--- config.mk ---
export PLATFORM = asap7
export DESIGN_NAME = wb_writeback_unit_flat
export DESIGN_NICKNAME = d
export VERILOG_FILES = /design/src/rtl/wb_writeback_unit_pkg.sv /design/src/rtl/wb_writeback_unit_if.sv /design/src/rtl/wb_writeback_unit_load_extract.sv /design/src/rtl/wb_writeback_unit.sv /design/src/flat_wrapper.sv
export SDC_FILE = /design/constraint.sdc
export NUM_CORES = 1
export LEC_CHECK = 0
export BUFFER_PORTS_ARGS = -buffer_cell BUFx2_ASAP7_75t_R
export CAP_MARGIN = 20
export CORE_ASPECT_RATIO = 1.5
export CORE_MARGIN = 1
export CORE_UTILIZATION = 35
export CORNER = TC
export CTS_CLUSTER_DIAMETER = 25
export DETAILED_ROUTE_END_ITERATION = 10
export HOLD_SLACK_MARGIN = 8.0
export PLACE_DENSITY = 0.57
export REMOVE_ABC_BUFFERS = 1
export SYNTH_ARGS = -nofsm -noshare
export SYNTH_HDL_FRONTEND = slang
export SYNTH_SLANG_ARGS = --single-unit
--- constraint.sdc ---
# times in ps, capacitances in fF
create_clock -name clk -period 965 [get_ports clk]
set_input_delay 48.25 -clock clk [delete_from_list [all_inputs] [get_ports clk]]
set_output_delay 48.25 -clock clk [all_outputs]
set_load 1 [all_outputs]
--- src/rtl/wb_writeback_unit_pkg.sv ---
// wb_pkg: shared widths, load funct3 encodings and FSM states for the writeback unit.
package wb_pkg;
   localparam int XLEN   = 64;
   localparam int REG_AW = 5;
   localparam logic [2:0] F3_LB   = 3'b000;
   localparam logic [2:0] F3_LH   = 3'b001;
   localparam logic [2:0] F3_LW   = 3'b010;
   localparam logic [2:0] F3_LD   = 3'b011;
   localparam logic [2:0] F3_LBU  = 3'b100;
   localparam logic [2:0] F3_LHU  = 3'b101;
   localparam logic [2:0] F3_LWU  = 3'b110;
   localparam logic [2:0] F3_RSVD = 3'b111;
   typedef enum logic {IDLE, WAIT_MEM} state_t;
endpackage

--- src/rtl/wb_writeback_unit_if.sv ---
// wb_writeback_unit_if: MEM-stage input, load response and register-file write bundle.
// With WB_FWD_EN defined it also carries the combinational forwarding outputs.
interface wb_writeback_unit_if;
   import wb_pkg::*;
   logic              in_valid;
   logic              in_ready;
   logic [REG_AW-1:0] in_rd;
   logic              in_reg_write;
   logic              in_mem_to_reg;
   logic [2:0]        in_funct3;
   logic [XLEN-1:0]   in_alu_result;
   logic              mem_rsp_valid;
   logic [XLEN-1:0]   mem_rsp_data;
   logic              wb_reg_write;
   logic [REG_AW-1:0] wb_rd;
   logic [XLEN-1:0]   wb_data;
   logic              stall;
   logic              err;
`ifdef WB_FWD_EN
   logic              fwd_valid;
   logic [REG_AW-1:0] fwd_rd;
   logic [XLEN-1:0]   fwd_data;
`endif
   modport slave (
      input  in_valid, in_rd, in_reg_write, in_mem_to_reg, in_funct3, in_alu_result,
      input  mem_rsp_valid, mem_rsp_data,
`ifdef WB_FWD_EN
      output fwd_valid, fwd_rd, fwd_data,
`endif
      output in_ready, wb_reg_write, wb_rd, wb_data, stall, err
   );
   modport master (
      output in_valid, in_rd, in_reg_write, in_mem_to_reg, in_funct3, in_alu_result,
      output mem_rsp_valid, mem_rsp_data,
`ifdef WB_FWD_EN
      input  fwd_valid, fwd_rd, fwd_data,
`endif
      input  in_ready, wb_reg_write, wb_rd, wb_data, stall, err
   );
endinterface

--- src/rtl/wb_writeback_unit_load_extract.sv ---
// wb_load_extract: selects and sign/zero-extends the addressed field of a load doubleword.
module wb_load_extract
   import wb_pkg::*;
(
   input  logic [XLEN-1:0] i_data,
   input  logic [2:0]      i_funct3,
   input  logic [2:0]      i_off,
   output logic [XLEN-1:0] o_value,
   output logic            o_illegal
);
   logic [7:0]  w_b;
   logic [15:0] w_h;
   logic [31:0] w_w;
   // offset bits below the access size are ignored, so misaligned addresses round down
   assign w_b = i_data[{i_off, 3'b000} +: 8];
   assign w_h = i_data[{i_off[2:1], 4'b0000} +: 16];
   assign w_w = i_data[{i_off[2], 5'b00000} +: 32];
   always_comb begin
      o_illegal = 1'b0;
      case (i_funct3)
         F3_LB:   o_value = {{(XLEN-8){w_b[7]}}, w_b};
         F3_LH:   o_value = {{(XLEN-16){w_h[15]}}, w_h};
         F3_LW:   o_value = {{(XLEN-32){w_w[31]}}, w_w};
         F3_LD:   o_value = i_data;
         F3_LBU:  o_value = {{(XLEN-8){1'b0}}, w_b};
         F3_LHU:  o_value = {{(XLEN-16){1'b0}}, w_h};
         F3_LWU:  o_value = {{(XLEN-32){1'b0}}, w_w};
         default: begin
            o_value   = '0;
            o_illegal = 1'b1;
         end
      endcase
   end
endmodule

--- src/rtl/wb_writeback_unit.sv ---
// wb_writeback_unit: MEM/WB register and writeback stage with bounded load-response wait.
// Define WB_FWD_EN to expose next-edge writeback values (fwd_*) for EX bypass.
module wb_writeback_unit
   import wb_pkg::*;
#(
   parameter int MEM_TIMEOUT = 16
) (
   input logic                clk,
   input logic                rst_n,
   wb_writeback_unit_if.slave bus
);
   localparam int CW = $clog2(MEM_TIMEOUT + 1);
   state_t            r_state, w_state_nxt;
   logic [REG_AW-1:0] r_rd, r_wb_rd, w_rd, w_wb_rd_nxt;
   logic [2:0]        r_f3, r_off, w_f3, w_off;
   logic [CW-1:0]     r_cnt;
   logic [XLEN-1:0]   r_wb_data, w_ext, w_wb_data_nxt;
   logic              r_we, r_wb_we, r_err;
   logic              w_idle, w_we, w_load, w_ill, w_retire, w_park, w_timeout, w_bad, w_wr;
   assign w_idle = r_state == IDLE;
   // in WAIT_MEM every field comes from the hold registers captured at acceptance
   assign w_rd   = w_idle ? bus.in_rd : r_rd;
   assign w_we   = w_idle ? bus.in_reg_write : r_we;
   assign w_f3   = w_idle ? bus.in_funct3 : r_f3;
   assign w_off  = w_idle ? bus.in_alu_result[2:0] : r_off;
   assign w_load = w_idle ? bus.in_mem_to_reg : 1'b1;
   wb_load_extract u_extract (
      .i_data    (bus.mem_rsp_data),
      .i_funct3  (w_f3),
      .i_off     (w_off),
      .o_value   (w_ext),
      .o_illegal (w_ill)
   );
   assign w_retire  = w_idle ? bus.in_valid & (!bus.in_mem_to_reg | bus.mem_rsp_valid) : bus.mem_rsp_valid;
   assign w_park    = w_idle & bus.in_valid & bus.in_mem_to_reg & !bus.mem_rsp_valid;
   assign w_timeout = !w_idle & !bus.mem_rsp_valid & (r_cnt == CW'(MEM_TIMEOUT - 1));
   assign w_bad     = w_retire & w_load & w_ill;
   assign w_wr      = w_retire & w_we & (w_rd != '0) & !w_bad;
   assign w_wb_rd_nxt   = w_retire ? w_rd : r_wb_rd;
   assign w_wb_data_nxt = !w_retire ? r_wb_data : w_load ? w_ext : bus.in_alu_result;
   always_ff @(posedge clk or negedge rst_n)
      if (!rst_n) r_state <= IDLE;
      else r_state <= w_state_nxt;
   always_comb begin
      w_state_nxt = r_state;
      if (w_park) w_state_nxt = WAIT_MEM;
      else if (!w_idle && (bus.mem_rsp_valid || w_timeout)) w_state_nxt = IDLE;
   end
   always_ff @(posedge clk or negedge rst_n)
      if (!rst_n) begin
         r_rd      <= '0;
         r_we      <= 1'b0;
         r_f3      <= '0;
         r_off     <= '0;
         r_cnt     <= '0;
         r_wb_we   <= 1'b0;
         r_wb_rd   <= '0;
         r_wb_data <= '0;
         r_err     <= 1'b0;
      end else begin
         if (w_park) begin
            r_rd  <= bus.in_rd;
            r_we  <= bus.in_reg_write;
            r_f3  <= bus.in_funct3;
            r_off <= bus.in_alu_result[2:0];
            r_cnt <= '0;
         end else if (!w_idle) r_cnt <= r_cnt + 1'b1;
         r_wb_we   <= w_wr;
         r_wb_rd   <= w_wb_rd_nxt;
         r_wb_data <= w_wb_data_nxt;
         r_err     <= r_err | w_bad | w_timeout;
      end
   assign bus.in_ready     = w_idle;
   assign bus.stall        = !w_idle;
   assign bus.wb_reg_write = r_wb_we;
   assign bus.wb_rd        = r_wb_rd;
   assign bus.wb_data      = r_wb_data;
   assign bus.err          = r_err;
`ifdef WB_FWD_EN
   assign bus.fwd_valid = w_wr;
   assign bus.fwd_rd    = w_wb_rd_nxt;
   assign bus.fwd_data  = w_wb_data_nxt;
`endif
endmodule
--- src/flat_wrapper.sv ---
// flat-port wrapper written by rule: the top's interface ports become plain ports
module wb_writeback_unit_flat import wb_pkg::*;
#(
   parameter int MEM_TIMEOUT = 16
)
  (clk, rst_n, bus_in_valid, bus_in_rd, bus_in_reg_write, bus_in_mem_to_reg, bus_in_funct3, bus_in_alu_result, bus_mem_rsp_valid, bus_mem_rsp_data, bus_in_ready, bus_wb_reg_write, bus_wb_rd, bus_wb_data, bus_stall, bus_err);
  wb_writeback_unit_if bus_i ();
  input logic clk;
  input logic rst_n;
  input wire logic [$bits(bus_i.in_valid)-1:0] bus_in_valid;
  input wire logic [$bits(bus_i.in_rd)-1:0] bus_in_rd;
  input wire logic [$bits(bus_i.in_reg_write)-1:0] bus_in_reg_write;
  input wire logic [$bits(bus_i.in_mem_to_reg)-1:0] bus_in_mem_to_reg;
  input wire logic [$bits(bus_i.in_funct3)-1:0] bus_in_funct3;
  input wire logic [$bits(bus_i.in_alu_result)-1:0] bus_in_alu_result;
  input wire logic [$bits(bus_i.mem_rsp_valid)-1:0] bus_mem_rsp_valid;
  input wire logic [$bits(bus_i.mem_rsp_data)-1:0] bus_mem_rsp_data;
  output wire logic [$bits(bus_i.in_ready)-1:0] bus_in_ready;
  output wire logic [$bits(bus_i.wb_reg_write)-1:0] bus_wb_reg_write;
  output wire logic [$bits(bus_i.wb_rd)-1:0] bus_wb_rd;
  output wire logic [$bits(bus_i.wb_data)-1:0] bus_wb_data;
  output wire logic [$bits(bus_i.stall)-1:0] bus_stall;
  output wire logic [$bits(bus_i.err)-1:0] bus_err;
  assign bus_i.in_valid = bus_in_valid;
  assign bus_i.in_rd = bus_in_rd;
  assign bus_i.in_reg_write = bus_in_reg_write;
  assign bus_i.in_mem_to_reg = bus_in_mem_to_reg;
  assign bus_i.in_funct3 = bus_in_funct3;
  assign bus_i.in_alu_result = bus_in_alu_result;
  assign bus_i.mem_rsp_valid = bus_mem_rsp_valid;
  assign bus_i.mem_rsp_data = bus_mem_rsp_data;
  assign bus_in_ready = bus_i.in_ready;
  assign bus_wb_reg_write = bus_i.wb_reg_write;
  assign bus_wb_rd = bus_i.wb_rd;
  assign bus_wb_data = bus_i.wb_data;
  assign bus_stall = bus_i.stall;
  assign bus_err = bus_i.err;
  wb_writeback_unit #(.MEM_TIMEOUT(MEM_TIMEOUT)) u_core (.clk(clk), .rst_n(rst_n), .bus(bus_i));
endmodule
==> results by group <==
Finish
  • Fin nets: 1,192
  • Register Area: 33.7 um^2
  • Share of layout cells above drive strength 1: 44.2%
  • Filler cells: ~1,600
  • Synth-to-Final Area Change: 23.4%
  • Antenna cells: 0
  • Footprint of the multi-input gates: between 50 and 60 um^2

Global route
  • Total grt overflow: 0
  • Number of global-route vias before repair: 8,182
  • First-pass GRT wire length: 4670 um
  • Largest net degree at the start of global routing: 75
  • GRT Resource Usage Total: 10.9%

Clock tree
  • Clk root buf: BUFx4
  • # clock sinks: between 80 and 90
  • Post-CTS Hold Buffers: 19
  • CTS tree: done
  • Number of H-tree levels: 3
  • Postcts setup bufs: 0
  • Clock Path Buffers: 2
  • Total CTS buffers: 9
  • PostCTS Resize Cnt: 0
  • Worst skew pair latency: 70 ps
  • Reg clk slew, reported paths: approximately 27 ps

STA
  • Clock skew: 5.77 ps
  • Slew @ Worst Pin: ~280 ps
  • Final hold viol count: 0
  • Slew Viols, Final: 0
  • Setup TNS: 0 ps
  • Final setup vio count: 0
  • Fmax: 1.54 GHz
  • Max-Slew Margin vs Limit: 14.0%
  • Slack of the critical path: 315 ps
  • Final period util: 67.3%
  • RSZ-0062 raised after global routing: false
  • Crit path time final: 650 ps

Floorplanning
  • # IOs: roughly 220
  • Die X: 15.6 um
  • Die area: 348 um^2
  • Die height: 22.3 um
  • Core area: 273 um^2
  • Num rows: 75
  • Initial Utilization: 35.3%

Pwr
  • Seq pwr share: about a third
  • NetSw: 0.141 mW
  • Clk pwr share: around 18%
  • Pwr/cell area: 3310 mW/mm^2
  • Sw Ratio: 35.7%
  • P_int: 0.253 mW
  • Max VDD drop: 0.773 mV
  • Combinational share of power: 47.4%
  • P_leak: 80.7 nW

Logic synthesis
  • Post-synth top cells: 140 x AO21x1, 138 x OA21x2, 89 x DFFASRHQNx1
  • Count leader, synth: AO21x1
  • Syn Inst Count: 774
  • Post-synth top area share: 34.9%
  • Synth top area cells: DFFASRHQNx1 35%, OA21x2 15%, AO21x1 13%
  • Sequential fraction of the synthesis area: 34.9%
  • Avg Inst Size Synth: 0.125 um^2
  • Synth Register Bits: 89
  • Post-Synthesis Cell Area: between 90 and 100 um^2
  • Synth area leader: DFFASRHQNx1
  • Syn. warnings: 1
  • Distinct cells, synth: 37
  • Asr flop ratio synth: 100%
  • Top FF cell, synth: DFFASRHQNx1

Hold path
  • Min-Delay Startpoint: bus_in_rd[3]
  • Worst Hold Class: input port to register

Placement
  • I/O Buffers: 214
  • Hpwl dp: 2290 um
  • Placer Congestion: 0.584
  • Pre-CTS WS: 334 ps

Route
  • Avg WL per Cell: 2.62 um
  • DRT antenna net count: 0
  • DR iter-0 viols: between 150 and 200
  • Vias: 8,894
  • Via density: roughly 7.4
  • DRC violations left: 0
  • Initial DRT Pass Iterations: 4
  • Routed WL: 3150 um

Setup path
  • Kind of critical path: register to register
  • Worst path required time: 1017 ps
  • Worst path arrival time: 701 ps
  • Worst setup SP type: register
  • Crit path from: u_core.r_state
  • CP endpoint kind: register
  • R2R Path Start: u_core.r_state
  • Crit path max fanout: 39

Job
  • Max-cap violations: 0

Status
  • Status: completed
-- final timing paths --
path                                     endpoint  slack [ps]  depth (start not counted)
max                        u_core.bus.wb_data[36]         315                          6
min                                u_core.r_rd[3]          14                          3
max reg2reg                u_core.bus.wb_data[36]         315                          6
min reg2reg                   u_core.bus.wb_rd[2]          57                          1
max in group asynchronous  u_core.bus.wb_data[48]         814                          4
min in group asynchronous   u_core.bus.wb_data[3]          20                          3
-- registers in the layout, summed over array words and instances (netlist names) --
| register | count |
|---|---|
| u_core.bus.wb_reg_write | 1 |
| u_core.r_rd | 5 |
| u_core.bus.err | 1 |
| u_core.r_we | 1 |
| u_core.bus.wb_data | 64 |
| u_core.r_f3 | 3 |
| u_core.r_state | 1 |
| u_core.bus.wb_rd | 5 |
| u_core.r_cnt | 5 |
| u_core.r_off | 3 |
-- routing by layer --
layer / up-vias / global-route usage (%) / routed length (um)
M6: 0 / 0 / 0
M7: - / 0 / 0
M5: 0 / 5.52 / 213
M2: 4868 / 22.2 / 1070
M1: 3264 / - / -
M3: 609 / 22.8 / 1600
M4: 153 / 2.89 / 264
-- final cells by class --
class,instances,area share (%)
clock buffers,14,1.47
clock inverters,1,0.0612
inverters,86,3.16
multi-input cells,534,45.2
flip-flops and latches,89,28.3
well taps,150,3.67
tie cells,89,3.27
repair buffers,241,14.8
-- kinds of logic (layout without fill, tap and decap cells) --
group / after synthesis / after routing / synth area share, %
AOI/OAI and AO/OA: 384 / 384 / 41.7
buffers and inverters: 150 / 342 / 9.22
and+or+nand+nor: 149 / 149 / 13.9
DFF: 89 / 89 / 34.9
other: 1 / 89 / 0.0453
xor gates and xnor gates: 1 / 1 / 0.166
-- worst max-delay path, cell delays in order, from the launching register on --
cell and delay [ps]:
DFFASRHQNx1 130, NAND2x1 110, NAND2x1 174, OR3x1 37
AND3x1 33, OA31x2 83, OA21x2 45
-- metrics by stage --
stage	hold WS [ps]	total power, mW	instance area [um^2]	cells	utilization, %
after floorplan	27.1	0.267	95.3	798	-
after global placement	56.8	0.323	116	1169	42.4
after detailed placement	57.5	0.324	116	1169	42.4
after CTS	9.46	0.397	119	1203	43.6
after global routing	9.60	0.410	119	1204	43.6
final	13.6	0.394	119	1204	43.6
-- placed cells by master (no fill, tap or decap), types with 22 or more instances in the layout --
master	synthesis	layout
BUFx2	55	234
AO21x1	140	140
OA21x2	138	138
DFFASRHQNx1	89	89
TIEHIx1	1	89
INVx1	86	86
AND3x1	45	45
OA211x2	28	28
OR3x1	26	26
AO32x1	22	22
-- power by group through the flow --
stage | Clock (mW) | Sequential [mW] | Combinational (mW)
2_1_floorplan | 0 | 0.139 | 0.129
3_3_place_gp | 0 | 0.139 | 0.184
3_5_place_dp | 0 | 0.139 | 0.185
4_1_cts | 0.0730 | 0.136 | 0.187
5_1_grt | 0.0763 | 0.138 | 0.196
6_report | 0.0712 | 0.136 | 0.187
Power figures use the tool's default switching activity.
